### config.mk
export PLATFORM = asap7
export DESIGN_NAME = imem_arb_flat
export DESIGN_NICKNAME = d
export VERILOG_FILES = /design/src/rtl/imem_arb_if.sv /design/src/rtl/imem_arb.sv /design/src/flat_wrapper.sv
export SDC_FILE = /design/constraint.sdc
export NUM_CORES = 1
export LEC_CHECK = 0
export BUFFER_PORTS_ARGS = -buffer_cell BUFx2_ASAP7_75t_R
export CAP_MARGIN = 25
export CORE_AREA = 1.2 1.2 13.2 13.4
export CORNER = WC
export CTS_BUF_LIST = BUFx8_ASAP7_75t_R BUFx16f_ASAP7_75t_R
export DETAILED_ROUTE_END_ITERATION = 8
export DIE_AREA = 0 0 14.4 14.6
export PLACE_DENSITY = 0.55
export SETUP_SLACK_MARGIN = 5.0
export SLEW_MARGIN = 20
export SYNTH_ARGS = -nofsm -noshare
export SYNTH_HDL_FRONTEND = slang
export SYNTH_SLANG_ARGS = --single-unit
### constraint.sdc
# times in ps, capacitances in fF
create_clock -name clk -period 580 [get_ports clk]
set_clock_uncertainty 15 [all_clocks]
set_input_delay 29 -clock clk [delete_from_list [all_inputs] [get_ports clk]]
set_output_delay 29 -clock clk [all_outputs]
set_load 0.5 [all_outputs]
### src/rtl/imem_arb_if.sv
// Bus bundle for the instruction-memory arbiter: fetch port, debug port and memory side.
// The arbiter takes the slave view; the surrounding requesters and memory take the master view.
interface imem_arb_if #(
  parameter int AW = 6,
  parameter int DW = 32
);
  logic          fetch_req;
  logic [AW-1:0] fetch_adr;
  logic          fetch_gnt;
  logic          fetch_valid;
  logic [DW-1:0] fetch_rd;
  logic          dbg_req;
  logic [AW-1:0] dbg_adr;
  logic          dbg_gnt;
  logic          dbg_valid;
  logic [DW-1:0] dbg_rd;
  logic [AW-1:0] mem_a;
  logic [DW-1:0] mem_rd;

  modport slave (
    input  fetch_req, fetch_adr, dbg_req, dbg_adr, mem_rd,
    output fetch_gnt, fetch_valid, fetch_rd, dbg_gnt, dbg_valid, dbg_rd, mem_a
  );

  modport master (
    output fetch_req, fetch_adr, dbg_req, dbg_adr, mem_rd,
    input  fetch_gnt, fetch_valid, fetch_rd, dbg_gnt, dbg_valid, dbg_rd, mem_a
  );
endinterface

### src/rtl/imem_arb.sv
// Arbiter sharing a single-ported, combinationally-read instruction memory between fetch and debug.
// Fetch has fixed priority; a starvation counter forces one debug grant after MAXWAIT denied cycles.
module imem_arb #(
  parameter int AW      = 6,
  parameter int DW      = 32,
  parameter int MAXWAIT = 4
) (
  input  logic       clk,
  input  logic       reset_b,
  imem_arb_if.slave  bus
);

  typedef enum logic {
    NORMAL    = 1'b0,
    FORCE_DBG = 1'b1
  } mode_t;

  localparam logic [3:0] MAXW = 4'(MAXWAIT);

  mode_t         mode_s;
  logic          force_s;
  logic          fetch_gnt_s;
  logic          dbg_gnt_s;
  logic [AW-1:0] mem_a_s;
  logic [3:0]    wait_cnt_r;
  logic          fetch_valid_r;
  logic          dbg_valid_r;
  logic [DW-1:0] fetch_rd_r;
  logic [DW-1:0] dbg_rd_r;

  // Arbitration mode, grants and memory address select
  always_comb begin
    force_s     = bus.dbg_req & (wait_cnt_r == MAXW);
    mode_s      = force_s ? FORCE_DBG : NORMAL;
    fetch_gnt_s = 1'b0;
    dbg_gnt_s   = 1'b0;
    mem_a_s     = bus.fetch_adr;
    if (!reset_b) begin
      fetch_gnt_s = 1'b0;
      dbg_gnt_s   = 1'b0;
    end else begin
      case (mode_s)
        NORMAL: begin
          fetch_gnt_s = bus.fetch_req;
          dbg_gnt_s   = bus.dbg_req & ~bus.fetch_req;
        end
        FORCE_DBG: begin
          fetch_gnt_s = 1'b0;
          dbg_gnt_s   = 1'b1;
        end
        default: begin
          fetch_gnt_s = 1'b0;
          dbg_gnt_s   = 1'b0;
        end
      endcase
    end
    // An ungranted cycle still presents fetch_adr; that read is simply discarded.
    if (dbg_gnt_s) begin
      mem_a_s = bus.dbg_adr;
    end else begin
      mem_a_s = bus.fetch_adr;
    end
  end

  // Starvation counter: counts consecutive denied debug cycles, saturating at MAXWAIT
  always_ff @(posedge clk or negedge reset_b) begin
    if (!reset_b) begin
      wait_cnt_r <= 4'd0;
    end else if (dbg_gnt_s || !bus.dbg_req) begin
      wait_cnt_r <= 4'd0;
    end else if (wait_cnt_r != MAXW) begin
      wait_cnt_r <= wait_cnt_r + 4'd1;
    end else begin
      wait_cnt_r <= wait_cnt_r;
    end
  end

  // Return path: one-cycle registered read data and valid per requester
  always_ff @(posedge clk or negedge reset_b) begin
    if (!reset_b) begin
      fetch_valid_r <= 1'b0;
      dbg_valid_r   <= 1'b0;
      fetch_rd_r    <= '0;
      dbg_rd_r      <= '0;
    end else begin
      fetch_valid_r <= fetch_gnt_s;
      dbg_valid_r   <= dbg_gnt_s;
      if (fetch_gnt_s) begin
        fetch_rd_r <= bus.mem_rd;
      end else begin
        fetch_rd_r <= fetch_rd_r;
      end
      if (dbg_gnt_s) begin
        dbg_rd_r <= bus.mem_rd;
      end else begin
        dbg_rd_r <= dbg_rd_r;
      end
    end
  end

  assign bus.fetch_gnt   = fetch_gnt_s;
  assign bus.dbg_gnt     = dbg_gnt_s;
  assign bus.mem_a       = mem_a_s;
  assign bus.fetch_valid = fetch_valid_r;
  assign bus.dbg_valid   = dbg_valid_r;
  assign bus.fetch_rd    = fetch_rd_r;
  assign bus.dbg_rd      = dbg_rd_r;

endmodule

### src/flat_wrapper.sv
// flat-port wrapper written by rule: the top's interface ports become plain ports
module imem_arb_flat 
#(
  parameter int AW      = 6,
  parameter int DW      = 32,
  parameter int MAXWAIT = 4
)
  (clk, reset_b, bus_fetch_req, bus_fetch_adr, bus_dbg_req, bus_dbg_adr, bus_mem_rd, bus_fetch_gnt, bus_fetch_valid, bus_fetch_rd, bus_dbg_gnt, bus_dbg_valid, bus_dbg_rd, bus_mem_a);
  imem_arb_if #(.AW(AW), .DW(DW)) bus_i ();
  input  logic clk;
  input  logic reset_b;
  input wire logic [$bits(bus_i.fetch_req)-1:0] bus_fetch_req;
  input wire logic [$bits(bus_i.fetch_adr)-1:0] bus_fetch_adr;
  input wire logic [$bits(bus_i.dbg_req)-1:0] bus_dbg_req;
  input wire logic [$bits(bus_i.dbg_adr)-1:0] bus_dbg_adr;
  input wire logic [$bits(bus_i.mem_rd)-1:0] bus_mem_rd;
  output wire logic [$bits(bus_i.fetch_gnt)-1:0] bus_fetch_gnt;
  output wire logic [$bits(bus_i.fetch_valid)-1:0] bus_fetch_valid;
  output wire logic [$bits(bus_i.fetch_rd)-1:0] bus_fetch_rd;
  output wire logic [$bits(bus_i.dbg_gnt)-1:0] bus_dbg_gnt;
  output wire logic [$bits(bus_i.dbg_valid)-1:0] bus_dbg_valid;
  output wire logic [$bits(bus_i.dbg_rd)-1:0] bus_dbg_rd;
  output wire logic [$bits(bus_i.mem_a)-1:0] bus_mem_a;
  assign bus_i.fetch_req = bus_fetch_req;
  assign bus_i.fetch_adr = bus_fetch_adr;
  assign bus_i.dbg_req = bus_dbg_req;
  assign bus_i.dbg_adr = bus_dbg_adr;
  assign bus_i.mem_rd = bus_mem_rd;
  assign bus_fetch_gnt = bus_i.fetch_gnt;
  assign bus_fetch_valid = bus_i.fetch_valid;
  assign bus_fetch_rd = bus_i.fetch_rd;
  assign bus_dbg_gnt = bus_i.dbg_gnt;
  assign bus_dbg_valid = bus_i.dbg_valid;
  assign bus_dbg_rd = bus_i.dbg_rd;
  assign bus_mem_a = bus_i.mem_a;
  imem_arb #(.AW(AW), .DW(DW), .MAXWAIT(MAXWAIT)) u_core (.clk(clk), .reset_b(reset_b), .bus(bus_i));
endmodule
### asap7_excerpts/config.mk
# Some lines of asap7/config.mk
# The design's config.mk overrides what is set with ?=.
export DONT_USE_CELLS          = *x1p*_ASAP7* *xp*_ASAP7*
export DONT_USE_CELLS          += SDF* ICG*
export IO_PLACER_H             ?= M4
export IO_PLACER_V             ?= M5
export PLACE_DENSITY ?= 0.60
export MIN_ROUTING_LAYER       ?= M2
export MIN_CLK_ROUTING_LAYER   ?= M4
export MAX_ROUTING_LAYER       ?= M7
### asap7_excerpts/tech.lef
# Some lines of asap7/lef/asap7_tech_1x_201209.lef
LAYER M1
  TYPE ROUTING ;
  DIRECTION VERTICAL ;
  PITCH 0.036 ;
  WIDTH 0.018 ;
END M1
LAYER M2
  TYPE ROUTING ;
  DIRECTION HORIZONTAL ;
  WIDTH 0.018 ;
  PITCH 0.045 0.036 ;
END M2
LAYER M3
  TYPE ROUTING ;
  DIRECTION VERTICAL ;
  PITCH 0.036 ;
  WIDTH 0.018 ;
END M3
LAYER M4
  TYPE ROUTING ;
  DIRECTION HORIZONTAL ;
  PITCH 0.048 ;
  WIDTH 0.024 ;
END M4
LAYER M5
  TYPE ROUTING ;
  DIRECTION VERTICAL ;
  PITCH 0.048 ;
  WIDTH 0.024 ;
END M5
LAYER M6
  TYPE ROUTING ;
  DIRECTION HORIZONTAL ;
  PITCH 0.064 ;
  WIDTH 0.032 ;
END M6
LAYER M7
  TYPE ROUTING ;
  DIRECTION VERTICAL ;
  PITCH 0.064 ;
  WIDTH 0.032 ;
  TYPE ROUTING ;
  DIRECTION VERTICAL ;
END M7
# Some lines of asap7/lef/asap7sc7p5t_28_R_1x_220121a.lef
SITE asap7sc7p5t
  CLASS CORE ;
  SIZE 0.054 BY 0.270 ;
END asap7sc7p5t
### asap7_excerpts/setRC.tcl
# Some lines of asap7/setRC.tcl
# kohm/um and fF/um, for estimates until the routed wires are extracted.
set_layer_rc -layer M2 -resistance 4.62311E-02 -capacitance 1.84542E-01
set_layer_rc -layer M3 -resistance 3.63251E-02 -capacitance 1.53955E-01
set_layer_rc -layer M4 -resistance 2.03083E-02 -capacitance 1.89434E-01
set_layer_rc -layer M5 -resistance 1.93005E-02 -capacitance 1.71593E-01
set_layer_rc -layer M6 -resistance 1.18619E-02 -capacitance 1.76146E-01
set_layer_rc -layer M7 -resistance 1.25311E-02 -capacitance 1.47030E-01
set_wire_rc -signal -resistance 3.23151E-02 -capacitance 1.73323E-01
set_wire_rc -clock -resistance 5.13971E-02 -capacitance 1.44549E-01
### asap7_excerpts/cells.lib
/* Parts of the Liberty data used for synthesis and timing (excerpt, values as in the source). It
   holds, for a selection of cell families, the type with the most total area after synthesis of run
   1. It also covers part of the worst setup path after synthesis of run 1. Delay tables are given
   for some arcs of that path, cut to the rows and columns near its slews and loads. All files have
   the units and conditions of the first. Other cells, attributes and tables are omitted. */
/* asap7/lib/NLDM/asap7sc7p5t_AO_RVT_SS_nldm_211120.lib.gz */
library (asap7sc7p5t_AO_RVT_SS_nldm_211120) {
  delay_model : table_lookup;
  capacitive_load_unit (1,ff);
  leakage_power_unit : "1pW";
  time_unit : "1ps";
  voltage_unit : "1V";
  nom_temperature : 100;
  nom_voltage : 0.63;
  operating_conditions (PVT_0P63V_100C) {
    process : 1;
    temperature : 100;
    voltage : 0.63;
  }
  cell (AO21x1_ASAP7_75t_R) {
    area : 0.08748;
    leakage_power () {
      value : 1595.57;
    }
    pin (Y) {
      direction : output;
      function : "(A1 * A2) + (B)";
    }
    pin (A1) {
      direction : input;
      capacitance : 0.514506;
    }
    pin (A2) {
      direction : input;
      capacitance : 0.528252;
    }
    pin (B) {
      direction : input;
      capacitance : 0.529141;
    }
  }
}
/* asap7/lib/NLDM/asap7sc7p5t_INVBUF_RVT_SS_nldm_220122.lib.gz */
library (asap7sc7p5t_INVBUF_RVT_SS_nldm_211120) {
  lu_table_template (delay_template_7x7_x1) {
    variable_1 : input_net_transition;
    variable_2 : total_output_net_capacitance;
  }
  cell (BUFx3_ASAP7_75t_R) {
    area : 0.08748;
    pin (Y) {
      direction : output;
      function : "A";
      timing () {
        related_pin : "A";
        timing_sense : positive_unate;
        timing_type : combinational;
        cell_rise (delay_template_7x7_x1) {
          index_1 ("20, 40");
          index_2 ("2.88, 5.76");
          values ( \
            "30.8771, 37.5719", \
            "37.6256, 44.2903" \
          );
        }
      }
    }
    pin (A) {
      direction : input;
      capacitance : 0.587707;
    }
  }
}
/* asap7/lib/NLDM/asap7sc7p5t_OA_RVT_SS_nldm_211120.lib.gz */
library (asap7sc7p5t_OA_RVT_SS_nldm_211120) {
  lu_table_template (delay_template_7x7_x1) {
    variable_1 : input_net_transition;
    variable_2 : total_output_net_capacitance;
  }
  cell (OA21x2_ASAP7_75t_R) {
    area : 0.10206;
    leakage_power () {
      value : 2495.68;
    }
    pin (Y) {
      direction : output;
      function : "(A1 * B) + (A2 * B)";
      timing () {
        related_pin : "A2";
        timing_sense : positive_unate;
        timing_type : combinational;
        cell_rise (delay_template_7x7_x1) {
          index_1 ("10, 20, 40");
          index_2 ("1.44, 2.88, 5.76");
          values ( \
            "31.1378, 36.9426, 47.0642", \
            "34.4244, 40.1702, 50.2731", \
            "40.7443, 46.4653, 56.5357" \
          );
        }
      }
    }
    pin (A1) {
      direction : input;
      capacitance : 0.513005;
    }
    pin (A2) {
      direction : input;
      capacitance : 0.542924;
    }
    pin (B) {
      direction : input;
      capacitance : 0.531608;
    }
  }
  cell (OA31x2_ASAP7_75t_R) {
    area : 0.2187;
    pin (Y) {
      direction : output;
      function : "(A1 * B1) + (A2 * B1) + (A3 * B1)";
      timing () {
        related_pin : "A3";
        timing_sense : positive_unate;
        timing_type : combinational;
        cell_rise (delay_template_7x7_x1) {
          index_1 ("10, 20, 40, 80");
          index_2 ("2.88, 5.76, 11.52");
          values ( \
            "43.9261, 54.4157, 73.5802", \
            "46.8246, 57.309, 76.4643", \
            "53.4093, 63.8644, 83.0351", \
            "64.9018, 75.5056, 94.6762" \
          );
        }
      }
    }
    pin (A1) {
      direction : input;
      capacitance : 0.82115;
    }
    pin (A2) {
      direction : input;
      capacitance : 0.825409;
    }
    pin (A3) {
      direction : input;
      capacitance : 1.00409;
    }
    pin (B1) {
      direction : input;
      capacitance : 0.466158;
    }
  }
}
/* asap7/lib/NLDM/asap7sc7p5t_SEQ_RVT_SS_nldm_220123.lib */
library (asap7sc7p5t_SEQ_RVT_SS_nldm_220123) {
  lu_table_template (delay_template_7x7) {
    variable_1 : input_net_transition;
    variable_2 : total_output_net_capacitance;
  }
  cell (DFFASRHQNx1_ASAP7_75t_R) {
    area : 0.37908;
    leakage_power () {
      value : 4004.39;
    }
    pin (QN) {
      direction : output;
      function : "IQN";
      timing () {
        related_pin : "CLK";
        timing_sense : non_unate;
        timing_type : rising_edge;
        cell_fall (delay_template_7x7) {
          index_1 ("5, 10, 20");
          index_2 ("2.88, 5.76, 11.52");
          values ( \
            "103.894, 124.444, 157.11", \
            "105.75, 126.286, 158.988", \
            "109.433, 129.978, 162.66" \
          );
        }
      }
    }
    pin (CLK) {
      direction : input;
      capacitance : 0.433982;
    }
    pin (D) {
      direction : input;
      capacitance : 0.527811;
    }
    pin (RESETN) {
      direction : input;
      capacitance : 0.704025;
    }
    pin (SETN) {
      direction : input;
      capacitance : 1.02641;
    }
    ff (IQN,IQNN) {
      clear : "!SETN";
      clocked_on : "CLK";
      next_state : "!D";
      preset : "!RESETN";
    }
  }
}
/* asap7/lib/NLDM/asap7sc7p5t_SIMPLE_RVT_SS_nldm_211120.lib.gz */
library (asap7sc7p5t_SIMPLE_RVT_SS_nldm_211120) {
  lu_table_template (delay_template_7x7_x1) {
    variable_1 : input_net_transition;
    variable_2 : total_output_net_capacitance;
  }
  cell (AND3x1_ASAP7_75t_R) {
    area : 0.08748;
    pin (Y) {
      direction : output;
      function : "(A * B * C)";
      timing () {
        related_pin : "A";
        timing_sense : positive_unate;
        timing_type : combinational;
        cell_rise (delay_template_7x7_x1) {
          index_1 ("5, 10, 20");
          index_2 ("0.72, 1.44");
          values ( \
            "32.363, 38.2503", \
            "33.5846, 39.4372", \
            "36.3848, 42.2546" \
          );
        }
      }
    }
    pin (A) {
      direction : input;
      capacitance : 0.548668;
    }
    pin (B) {
      direction : input;
      capacitance : 0.511133;
    }
    pin (C) {
      direction : input;
      capacitance : 0.510343;
    }
  }
  cell (NAND2x2_ASAP7_75t_R) {
    area : 0.1458;
    pin (Y) {
      direction : output;
      function : "(!A) + (!B)";
      timing () {
        related_pin : "B";
        timing_sense : negative_unate;
        timing_type : combinational;
        cell_rise (delay_template_7x7_x1) {
          index_1 ("20, 40, 80, 160");
          index_2 ("1.44, 2.88, 5.76");
          values ( \
            "17.7064, 22.496, 32.0957", \
            "23.2688, 29.5775, 39.4848", \
            "31.0298, 39.5017, 52.8463", \
            "41.5587, 53.3511, 71.7059" \
          );
        }
      }
    }
    pin (A) {
      direction : input;
      capacitance : 1.79122;
    }
    pin (B) {
      direction : input;
      capacitance : 1.91095;
    }
  }
}
# --- After elaboration in Yosys (flattened, before gate mapping) ---
# Index checks and enable logic that the tools add are counted.
totals:
  register_bits: 70
  latchBits: 0
  ramBits: 0
  mem_bits_ro: 0
  out_inout_bits: 74
  word_cells: 23
  mem_count: 0
classes:
  addsub: 1
  mul: 0
  div: 0
  order_cmp: 0
  n_eq_ne: 2
  shift: 0
  muxes: 8
  bitwise_logic: 4
  reduce_logical: 3
ops:
  columns: ["operator", "n"]
  rows:
  - ["$mux 4", 2]
  - ["$mux 6", 1]
  - ["$add 4x1->4 const B", 1]
  - ["$eq 4x3->1 const B", 1]
  - ["$ne 4x3->1 const B", 1]
  - ["$pmux 1 s2", 2]
  - ["$mux 1", 3]
  - ["$and 1x1->1", 2]
  - ["$not 1->1", 2]
  - ["$reduce_bool 2->1", 1]
  - ["$logic_not 1->1", 1]
  - ["$logic_or 1x1->1", 1]

# --- Longest topological paths before layout ---
# Gate-level depths: netlist of run 1.
depth:
  depth_word: 8
  ltp_mapped: 6
  depth_no_buf: 4

# --- Worst setup path before layout of run 1 ---
# OpenSTA, ideal clock, no wires.
synth_timing:
  path_type: "register to register"
  startpoint: "register u_core.wait_cnt_r[1]"
  endpoint: "register u_core.wait_cnt_r[2]"
  setup_ps: 35.4
  arrival_time_ps: 313.5
  path_slack_ps: 216.1
  stages_incl_launch_ff: 6
  path_buffers: 1
  synth_period_minus_slack_ps: 363.9
  path_cell_list: "DFFASRHQNx1 -> NAND2x2 -> OA31x2 -> BUFx3 -> OA21x2 -> AND3x1"
synth_via:
  elab_chain_cells: 8
synth_rtl:
  columns: ["item", "line_no", "text"]
  rows:
  - ["start, declared", "imem_arb.sv:25", "logic [3:0] wait_cnt_r;"]
  - ["start signal, assigned", "imem_arb.sv:72", "wait_cnt_r <= wait_cnt_r + 4'd1;"]
  - ["start signal, assigned", "imem_arb.sv:74", "wait_cnt_r <= wait_cnt_r;"]
  - ["$eq 4x3->1", "imem_arb.sv:33", "force_s = bus.dbg_req & (wait_cnt_r == MAXW);"]
  - ["$and 1x1->1", "imem_arb.sv:33", null]
  - ["$mux 1", "imem_arb.sv:34", "mode_s = force_s ? FORCE_DBG : NORMAL;"]
  - ["$not 1->1", "imem_arb.sv:42", "case (mode_s)"]
  - ["$pmux 1 s2", "imem_arb.sv:42", null]
  - ["$mux 1", "imem_arb.sv:38", "if (!reset_b) begin"]
  - ["$logic_or 1x1->1", "imem_arb.sv:69", "end else if (dbg_gnt_s || !bus.dbg_req) begin"]
  - ["$mux 4 or $reduce_bool 2->1 (tied branches)", null, null]
# Several ways; a longest one is shown, not always the timed one. The select of a mux whose other input is x is not followed.
# A chain may end at the register's enable or synchronous reset.

# --- Worst setup path in the final report of run 1 ---
layout_timing:
  startpoint: "register u_core.wait_cnt_r[1]"
  endpoint: "output bus_mem_a[3]"
layout_via:
  elab_chain_cells: 7
layout_rtl:
  columns: ["item", "line_no", "text"]
  rows:
  - ["$eq 4x3->1 (*)", "imem_arb.sv:33", null]
  - ["$and 1x1->1 (*)", "imem_arb.sv:33", null]
  - ["$mux 1 (*)", "imem_arb.sv:34", null]
  - ["$not 1->1", "imem_arb.sv:42", null]
  - ["$pmux 1 s2 (*)", "imem_arb.sv:42", null]
  - ["$mux 1 (*)", "imem_arb.sv:38", null]
  - ["$mux 6 (*)", "imem_arb.sv:58", "if (dbg_gnt_s) begin"]
  - ["end, declared", "flat_wrapper.sv:23", "output wire logic [$bits(bus_i.mem_a)-1:0] bus_mem_a;"]
# Mark *: on every way between the ends. The rest lies on a longest branch, timed or not.

# --- Use of the excerpt's cells after synthesis of run 1 ---
synth_cell_usage:
  columns: ["cell", "n", "total_area_um2"]
  rows:
  - ["DFFASRHQNx1", 70, 26.536]
  - ["OA21x2", 39, 3.980]
  - ["AO21x1", 38, 3.324]
  - ["BUFx3", 5, 0.437]
  - ["OA31x2", 1, 0.219]
  - ["AND3x1", 2, 0.175]
  - ["NAND2x2", 1, 0.146]
  - ["types not in the excerpt (15)", 164, 11.664]
  - ["all cells", 320, 46.481]

# --- Worst setup path after synthesis of run 1, arc by arc ---
# OpenSTA, ideal clock, no wires.
synth_launch:
  path_type: "register to register"
  launch_clock_arrival_ps: 0.0
synth_path_arcs:
  columns: ["cell", "pins", "edge_in_out", "input_slew_ps", "load_cap_fF", "arc_delay_ps", "t_out_ps"]
  rows:
  - ["DFFASRHQNx1", "CLK -> QN", "rise -> fall", 0.0, 4.68, 114.9, 114.9]
  - ["NAND2x2", "B -> Y", "fall -> rise", 76.9, 1.51, 30.8, 145.7]
  - ["OA31x2", "A3 -> Y", "rise -> rise", 35.1, 3.87, 55.4, 201.0]
  - ["BUFx3", "A -> Y", "rise -> rise", 38.0, 5.08, 42.1, 243.1]
  - ["OA21x2", "A2 -> Y", "rise -> rise", 30.7, 1.09, 36.4, 279.5]
  - ["AND3x1", "A -> Y", "rise -> rise", 16.9, 0.53, 34.0, 313.5]
synth_path_end:
  arrival_time_ps: 313.5
  required_ps: 529.6
  path_slack_ps: 216.1

==> results of run 1 <==
## sequential cells by signal, summed over array words and instances (netlist names)
name                    flops
u_core.bus.dbg_rd          32
u_core.bus.dbg_valid        1
u_core.bus.fetch_rd        32
u_core.bus.fetch_valid      1
u_core.wait_cnt_r           4
## critical path: cells and delay by family, from the launching register on
family,cells,cell delay (ps)
flip-flops,1,124
AND/OR/NAND/NOR,1,33
AO/OA/AOI/OAI,3,137
buffers and inverters,2,116
## cell type report
class	count	area (um^2)	area share [%]
inverters	70	3.08	4.62
clock inverters	6	0.350	0.526
well taps	88	2.57	3.85
tie cells	70	3.06	4.60
flip-flops and latches	70	26.5	39.9
multi-input cells	159	15.0	22.6
repair buffers	194	14.2	21.3
clock buffers	10	1.75	2.63
## kinds of logic (layout without fill, tap and decap cells)
family          Yosys count  after routing  share of synthesized area (%)
compound gates           82             82                           17.4
flops                    70             70                           57.1
other cells               1             70                         0.0941
buf+inv                  90            280                           10.5
xor+xnor                  1              1                          0.345
simple gates             76             76                           14.6
## worst paths after layout
path,to,cells past startpoint,startpoint
min in group asynchronous,u_core.bus.fetch_rd[31]$_DFFE_PN0P_,3,reset_b
max,bus_mem_a[3],6,u_core.wait_cnt_r[1]$_DFFE_PN0P_
min,u_core.wait_cnt_r[3]$_DFFE_PN0P_,4,bus_dbg_req
max reg2reg,u_core.bus.dbg_rd[25]$_DFFE_PN0P_,5,u_core.wait_cnt_r[1]$_DFFE_PN0P_
min reg2reg,u_core.bus.dbg_rd[10]$_DFFE_PN0P_,2,u_core.bus.dbg_rd[10]$_DFFE_PN0P_
max in group asynchronous,u_core.bus.dbg_rd[11]$_DFFE_PN0P_,3,reset_b
## cell usage in the layout (no fill, tap or decap), drive strengths merged
cell / count
AND2: 34
AND3: 2
AO21: 38
AO31: 1
BUF: 204
DFFASRHQN: 70
INV: 76
NAND2: 4
NOR2: 1
OA21: 39
OA211: 2
OA31: 1
OAI21: 1
OR2: 1
OR3: 34
TIEHI: 70
XOR2: 1
## through the flow
| step | hold WS, ps | utilization (%) | setup slack [ps] | std cells |
|---|---|---|---|---|
| floorplan | -14.2 | - | 216 | 389 |
| global placement | 36.2 | 42.0 | 96.0 | 583 |
| detailed placement | 37.9 | 42.0 | 89.6 | 583 |
| CTS | 17.9 | 47.0 | 44.7 | 667 |
| global route | 17.9 | 47.0 | 26.1 | 667 |
| finish | 19.5 | 47.0 | 46.9 | 667 |
## where the power goes
part / total, uW / internal (uW) / switching [uW] / leakage (uW)
Clock: 88.2 / 47.9 / 40.2 / 0.0372
Combinational: 79.3 / 44.9 / 34.0 / 0.412
Sequential: 119 / 114 / 4.87 / 0.171
Total: 286 / 206 / 79.1 / 0.620
## metal layers
metal,up-vias,part of all wire (%)
M1,1432,-
M2,2064,40
M3,257,45
M4,81,8.9
M5,0,6.1
M6,0,0
M7,-,0
## timing repair
action                     4_1_cts  5_1_grt
hold buffers                    68        0
gates resized for setup          1        0
hold endpoints to repair        57        0
setup endpoints to repair        1        0
==> results_dict.tcl, run 1 <==
set metrics [dict create \
    synth_cells 320 \
    synth.avg_cell_area_um2 0.145 \
    wl_m4_um 103 \
    grt.overflow.total 0 \
    n_antenna_cell 0 \
    slew_headroom_pct 27.8 \
    place_hpwl_um 779 \
    finalHoldViolations 0 \
    cts_tree "built" \
    crit_type "flip-flop to primary output" \
    grt_pass1_vias 3678 \
    maxCapViolCount 0 \
    port_buffers 121 \
    vias 3834 \
    ys_top_cells_by_count "DFFASRHQNx1 (70), INVx1 (69), OA21x2 (39), AO21x1 (38)" \
    wl_m3_um 524 \
    grt_max_degree 50 \
    vdd_drop_max_mv 1.18 \
    drive_gt1_share_pct 50.1 \
    cts_root_buf "BUFx8" \
    required_ps 536 \
    yosys_warnings 1 \
    cp-start-kind "flip-flop" \
    cp_slowest_cell "DFFASRHQNx1" \
    yosysMostFrequentCell "DFFASRHQNx1" \
    synth-seq-area-share_pct 57.1 \
    cts.sinks 70 \
    nFillCells 756 \
    via_per_inst 5.75 \
    start_util_pct 32.8 \
    holdCritPathClass "input pin to flip-flop" \
    fin_crit_ps 533 \
    areaGrowthSynthToFinish_pct 43.2 \
    grt_use_m2_pct 15.2 \
    postCtsSetupBuffers 0 \
    rsz0062_at_grt "false" \
    outcome "finished clean" \
    place_area_um2 59.5 \
    num_rows 44 \
    wl_per_cell_um 1.74 \
    wl_um 1160 \
    slew_violations 0 \
    regToRegSetupSlack_ps 139 \
    cts_buffer_depth 2 \
    grt_pass1_wl_um 1820 \
    cp-end-kind "primary output" \
    synthFlopType "DFFASRHQNx1" \
    firstDrtPassIters 3 \
    drt_iter0_drc 117 \
    synth_area_um2 46.5 \
    globalplace.congestion 0.516 \
    ant_nets 0 \
    final.period_utilization_pct 91.9 \
    die_area_um2 210 \
    yosys.area.top_type "DFFASRHQNx1" \
    worstPathArrival_ps 489 \
    clk_latency_ps 75 \
    die_x_um 14.4 \
    finalNetCount 622 \
    grt.total_usage_pct 6.94 \
    ys_types 22 \
    die-height_um 14.6 \
    synth_seq_cells 70 \
    worst_slew_pin_slew_ps 231 \
    p_leak_uw 0.620 \
    ys_async_sr_fraction_pct 100 \
    globalRoutem4Util_pct 2.87 \
    cts_buffers 9 \
    setup_viol 0 \
    synth_top_area_share_pct 57.1 \
    cts.clk_slew.worst_paths_ps 21 \
    io_pins 122 \
    critical_path.cell_chain "NAND2x2, OA31x2, BUFx3, OA21x2, AO21x1, BUFx2" \
    finalPower_uw 286 \
    setup-tns-final_ps 0 \
    worst_path_largest_cell_delay_ps 124 \
    drt-m2-wl_um 463 \
    p_per_area_nw_per_um2 4300 \
    synth_area_leaders "DFFASRHQNx1 (57%), OA21x2 (8.6%), AO21x1 (7.2%), INVx1 (6.5%), AND2x2 (6.4%)" \
    max_clock_freq_mhz 1880 \
    fin_area_um2 66.6 \
    path_max_fanout 40 \
    post-route-drc-count 0 \
    core_area_um2 142 \
    h-tree-depth 3 \
    m3_usage_pct 13.0 \
    busiest_layer "M2" \
]
Power figures use the tool's default switching activity.
==> inputs of run 2 (changes only) <==
==> constraint.sdc (replaced) <==
# times in ps, capacitances in fF
create_clock -name clk -period 580 [get_ports clk]
set_clock_uncertainty 15 [all_clocks]
set_input_delay 0 -clock clk [delete_from_list [all_inputs] [get_ports clk]]
set_output_delay 0 -clock clk [all_outputs]
set_load 0.5 [all_outputs]
==> run 2 against run 1 <==
  * Via count rose by 3.2%
  * Critical path type unchanged
  * Total power rose by 2.7%
  * Global-route usage rose by 0.36 points
  * Non-clock buffer count rose by 41
  * Sequential share of layout area fell by 1.8 points
  * Critical endpoint is now bus_mem_a[5]
  * First-iteration DRC count fell by 31%
  * Final cell count rose by 6.1%
==> results_dict.tcl, run 2 (synthesized netlist as in run 1, its figures left out) <==
set metrics [dict create \
    p_int_uw 209 \
    globalplace.congestion 0.531 \
    via_per_inst 5.59 \
    vias 3957 \
    most-common-layout-cells "BUFx2 (230), INVx1 (70), DFFASRHQNx1 (70), TIEHIx1 (70), OA21x2 (39)" \
    switching_power_uw 83.6 \
    post_cts_resized 0 \
    m3_usage_pct 14.6 \
    crit_start "u_core.wait_cnt_r[0]$_DFFE_PN0P_" \
    layout_commonest_cell "BUFx2" \
    die-height_um 14.6 \
    worstPathArrival_ps 533 \
    slew_violations 0 \
    min-delay-start "bus_mem_rd[25]" \
    cp-start-kind "flip-flop" \
    seq_power_share_pct 40.4 \
    firstDrtPassIters 3 \
    setup_viol 0 \
    required_ps 565 \
    num_rows 44 \
    grt_use_m2_pct 15.0 \
    drt_iter0_drc 81 \
    cts_root_buf "BUFx8" \
    clk_latency_ps 77 \
    areaGrowthSynthToFinish_pct 50.1 \
    wl_per_cell_um 1.74 \
    drive_gt1_share_pct 53.5 \
    outcome "finished clean" \
    postCtsSetupBuffers 0 \
    setup-tns-final_ps 0 \
    grt.overflow.total 0 \
    cts_tree "built" \
    maxCapViolCount 0 \
    slew_headroom_pct 27.2 \
    die_x_um 14.4 \
    cp-end-kind "primary output" \
    holdCritPathClass "input pin to flip-flop" \
    place_hpwl_um 794 \
    setup_ws_ps 32.5 \
    clkPwrFrac_pct 29.7 \
    final.period_utilization_pct 94.4 \
    cts_buffers 9 \
    swShare_pct 28.5 \
    rsz0062_at_grt "false" \
    n_antenna_cell 0 \
    globalRoutem4Util_pct 2.51 \
    cts.sinks 70 \
    fin_hold_ws_ps 2.08 \
    fin_crit_ps 548 \
    start_util_pct 32.8 \
    post-route-drc-count 0 \
    wl_um 1230 \
    worst_slew_pin_slew_ps 233 \
    die_area_um2 210 \
    cts_buffer_depth 2 \
    pre_cts_ws_ps 111 \
    core_area_um2 142 \
    port_buffers 121 \
    worstReg2RegStart "u_core.wait_cnt_r[1]$_DFFE_PN0P_" \
    busiest_layer "M2" \
    path_max_fanout 40 \
    final_util_pct 49.2 \
    h-tree-depth 3 \
    ant_nets 0 \
    finalNetCount 663 \
    grt.total_usage_pct 7.30 \
    p_per_area_nw_per_um2 4210 \
    finalHoldViolations 0 \
    p_comb_share_pct 29.9 \
    grt_pass1_vias 3906 \
    grt_pass1_wl_um 1930 \
    io_pins 122 \
    max_clock_freq_mhz 1830 \
    cts.clk_slew.worst_paths_ps 22 \
    p_leak_uw 0.669 \
    vdd_drop_max_mv 1.13 \
    crit_type "flip-flop to primary output" \
    grt_max_degree 41 \
]
## run 2: repair_timing
action / 4_1_cts / 5_1_grt
endpoints found under the hold margin: 101 / 5
endpoints found under the setup margin: 0 / 0
hold buffers: 104 / 3
## run 2: worst paths after layout
check                                                      end  slack (ps)  depth (start not counted)
max in group asynchronous    u_core.bus.dbg_rd[24]$_DFFE_PN0P_         458                          5
hold / removal               u_core.bus.dbg_rd[25]$_DFFE_PN0P_           2                          4
setup / recovery                                  bus_mem_a[5]          32                          5
setup reg to reg           u_core.bus.fetch_rd[22]$_DFFE_PN0P_         107                          6
hold reg to reg               u_core.bus.dbg_rd[3]$_DFFE_PN0P_          91                          2
min in group asynchronous  u_core.bus.fetch_rd[31]$_DFFE_PN0P_           5                          5
## run 2: area by class of cell
| class | instances | area, um^2 |
|---|---|---|
| Fill cell | 830 | 72.0 |
| Sequential cell | 70 | 26.5 |
| Timing Repair Buffer | 235 | 17.4 |
| Multi-Input combinational cell | 159 | 15.0 |
| Inverter | 70 | 3.08 |
| Tie cell | 70 | 3.06 |
| Tap cell | 88 | 2.57 |
| Clock buffer | 9 | 1.57 |
| Clock inverter | 7 | 0.496 |
## run 2: critical path, cell delays in order (launching register included)
cell         delay (ps)
DFFASRHQNx1         119
INVx1                35
OA31x2               92
NOR2x2              117
AO21x1               58
BUFx2                30
## run 2: per-layer routing
| metal | vias up | wire length (um) |
|---|---|---|
| M1 | 1514 | - |
| M2 | 2110 | 460 |
| M3 | 249 | 589 |
| M4 | 84 | 100 |
| M5 | 0 | 80 |
| M6 | 0 | 0 |
| M7 | - | 0 |
## run 2: power groups by stage
stage | Sequential [uW] | Combinational, uW | Clock (uW)
floorplan | 120 | 44.2 | 0
global placement | 120 | 73.9 | 0
detailed placement | 121 | 74.2 | 0
CTS | 119 | 87.7 | 89.5
global route | 119 | 93.7 | 92.7
finish | 119 | 87.9 | 87.1
## run 2: metrics by stage
| stage | power [uW] | instances | instance area, um^2 |
|---|---|---|---|
| 2_1_floorplan | 164 | 389 | 49.5 |
| 3_5_place_dp | 195 | 583 | 59.5 |
| 3_3_place_gp | 194 | 583 | 59.5 |
| 4_1_cts | 296 | 703 | 69.2 |
| 6_report | 294 | 708 | 69.8 |
| 5_1_grt | 306 | 708 | 69.8 |
==> inputs of run 3 (changes only) <==
Settings changed: GPL_TIMING_DRIVEN set to 0.
==> run 3 against run 2 <==
  * Die area stayed put
  * First-iteration DRC count is 4.9% lower
  * Non-clock buffer count is 17 higher
  * Final cell count is 2.4% higher
  * Total power is 0.74% higher
  * Critical path depth is 6 higher
  * Sequential power hardly changed
  * Setup slack better by 82 ps
  * Largest power group unchanged
==> results_dict.tcl, run 3 (synthesized netlist as in run 1, its figures left out) <==
set metrics [dict create \
    outcome "finished clean" \
    wl_per_cell_um 1.64 \
    wl_m3_um 559 \
    worstPathArrival_ps 450 \
    maxCapViolCount 0 \
    max_clock_freq_mhz 2150 \
    worst_slew_pin_slew_ps 131 \
    most-common-layout-cells "BUFx2 (242), DFFASRHQNx1 (70), TIEHIx1 (70)" \
    ant_nets 0 \
    via_per_inst 5.43 \
    finalHoldViolations 0 \
    wl_um 1190 \
    slew_violations 0 \
    setup-tns-final_ps 0 \
    slew_headroom_pct 59.0 \
    grt.total_usage_pct 7.11 \
    io_pins 122 \
    grt.overflow.total 0 \
    cts_tree "built" \
    cp-start-kind "input pin" \
    dp.cells 600 \
    areaGrowthSynthToFinish_pct 54.0 \
    post-route-drc-count 0 \
    firstDrtPassIters 4 \
    globalplace.congestion 0.524 \
    grt_pass1_vias 3971 \
    die_area_um2 210 \
    rsz0062_at_grt "false" \
    postCtsSetupBuffers 0 \
    core_area_um2 142 \
    start_util_pct 32.8 \
    n_antenna_cell 0 \
    final_cells 725 \
    cp-end-kind "primary output" \
    finalNetCount 680 \
    nFillCells 796 \
    vdd_drop_max_mv 1.14 \
    h-tree-depth 3 \
    grt_pass1_wl_um 1880 \
    drive_gt1_share_pct 54.9 \
    layout_commonest_cell "BUFx2" \
    fin_crit_ps 465 \
    port_buffers 121 \
    final_util_pct 50.5 \
    clk_latency_ps 76 \
    finalPower_uw 296 \
    drt-m2-wl_um 463 \
    crit_type "input pin to primary output" \
    holdCritPathClass "input pin to flip-flop" \
    highest_layer "M5" \
    die_x_um 14.4 \
    grt_max_degree 31 \
    cts_buffer_depth 2 \
    num_rows 44 \
    die-height_um 14.6 \
    place_hpwl_um 835 \
    final.period_utilization_pct 80.2 \
    cts.clk_slew.worst_paths_ps 23 \
    cts_root_buf "BUFx8" \
    wl_m4_um 91 \
    drt_iter0_drc 77 \
    path_max_fanout 29 \
    cts.sinks 70 \
    cts_buffers 9 \
    required_ps 565 \
    setup_viol 0 \
    p_per_area_nw_per_um2 4130 \
    p_leak_uw 0.710 \
    post_cts_resized 0 \
    vias 3938 \
    fin_hold_ws_ps 2.71 \
]
==> run 3: area by class of cell <==
cell class / count / area, um^2 / area share [%]
plain buffers: 20 / 1.79 / 2.51
repair buffers: 232 / 17.4 / 24.4
clock buffers: 9 / 1.57 / 2.20
multi-input cells: 159 / 15.0 / 21.0
tie cells: 70 / 3.06 / 4.28
flip-flops and latches: 70 / 26.5 / 37.1
well taps: 88 / 2.57 / 3.59
clock inverters: 7 / 0.481 / 0.672
inverters: 70 / 3.08 / 4.30
==> run 3: repair_timing <==
action / CTS / global route
endpoints found under the setup margin: 0 / 0
endpoints found under the hold margin: 138 / 4
hold buffers: 105 / 4
==> run 3: path summary, 6_finish.rpt <==
| path | from | to | slack (ps) | depth (start not counted) |
|---|---|---|---|---|
| max | reset_b | bus_mem_a[4] | 115 | 11 |
| min | bus_mem_rd[10] | u_core.bus.dbg_rd[10]$_DFFE_PN0P_ | 3 | 4 |
| max reg2reg | u_core.wait_cnt_r[1]$_DFFE_PN0P_ | u_core.bus.fetch_rd[14]$_DFFE_PN0P_ | 163 | 6 |
| min reg2reg | u_core.bus.dbg_rd[19]$_DFFE_PN0P_ | u_core.bus.dbg_rd[19]$_DFFE_PN0P_ | 91 | 2 |
| max in group asynchronous | reset_b | u_core.bus.fetch_rd[17]$_DFFE_PN0P_ | 414 | 6 |
| min in group asynchronous | reset_b | u_core.bus.dbg_rd[7]$_DFFE_PN0P_ | 21 | 5 |
==> run 3: worst max-delay path, cell delays in order <==
cell and delay [ps]:
BUFx2 23, BUFx2 27, BUFx2 27, BUFx4 37
BUFx2 68, BUFx16f 60, NAND2x1 42, BUFx2 59
OA21x2 42, AO21x1 23, BUFx2 26
==> run 3: per-layer routing <==
metal,vias to the layer above,track usage (%)
M1,1548,-
M2,2096,14.6
M3,214,13.9
M4,80,2.70
M5,0,3.65
M6,0,0
M7,-,0
==> run 3: report_power, final <==
group | switching (uW) | leakage [uW] | internal [uW]
registers | 4.88 | 0.171 | 114
clock network | 42.8 | 0.0364 | 44.5
logic | 36.3 | 0.503 | 53.1
total | 84.0 | 0.710 | 211
==> run 3: metrics by stage <==
step                      setup WS [ps]  area (um^2)
after global routing               93.3         71.6
after global placement             7.75         60.9
after CTS                           116         71.3
final                               115         71.6
after detailed placement            179         61.6
after floorplan                     216         49.5
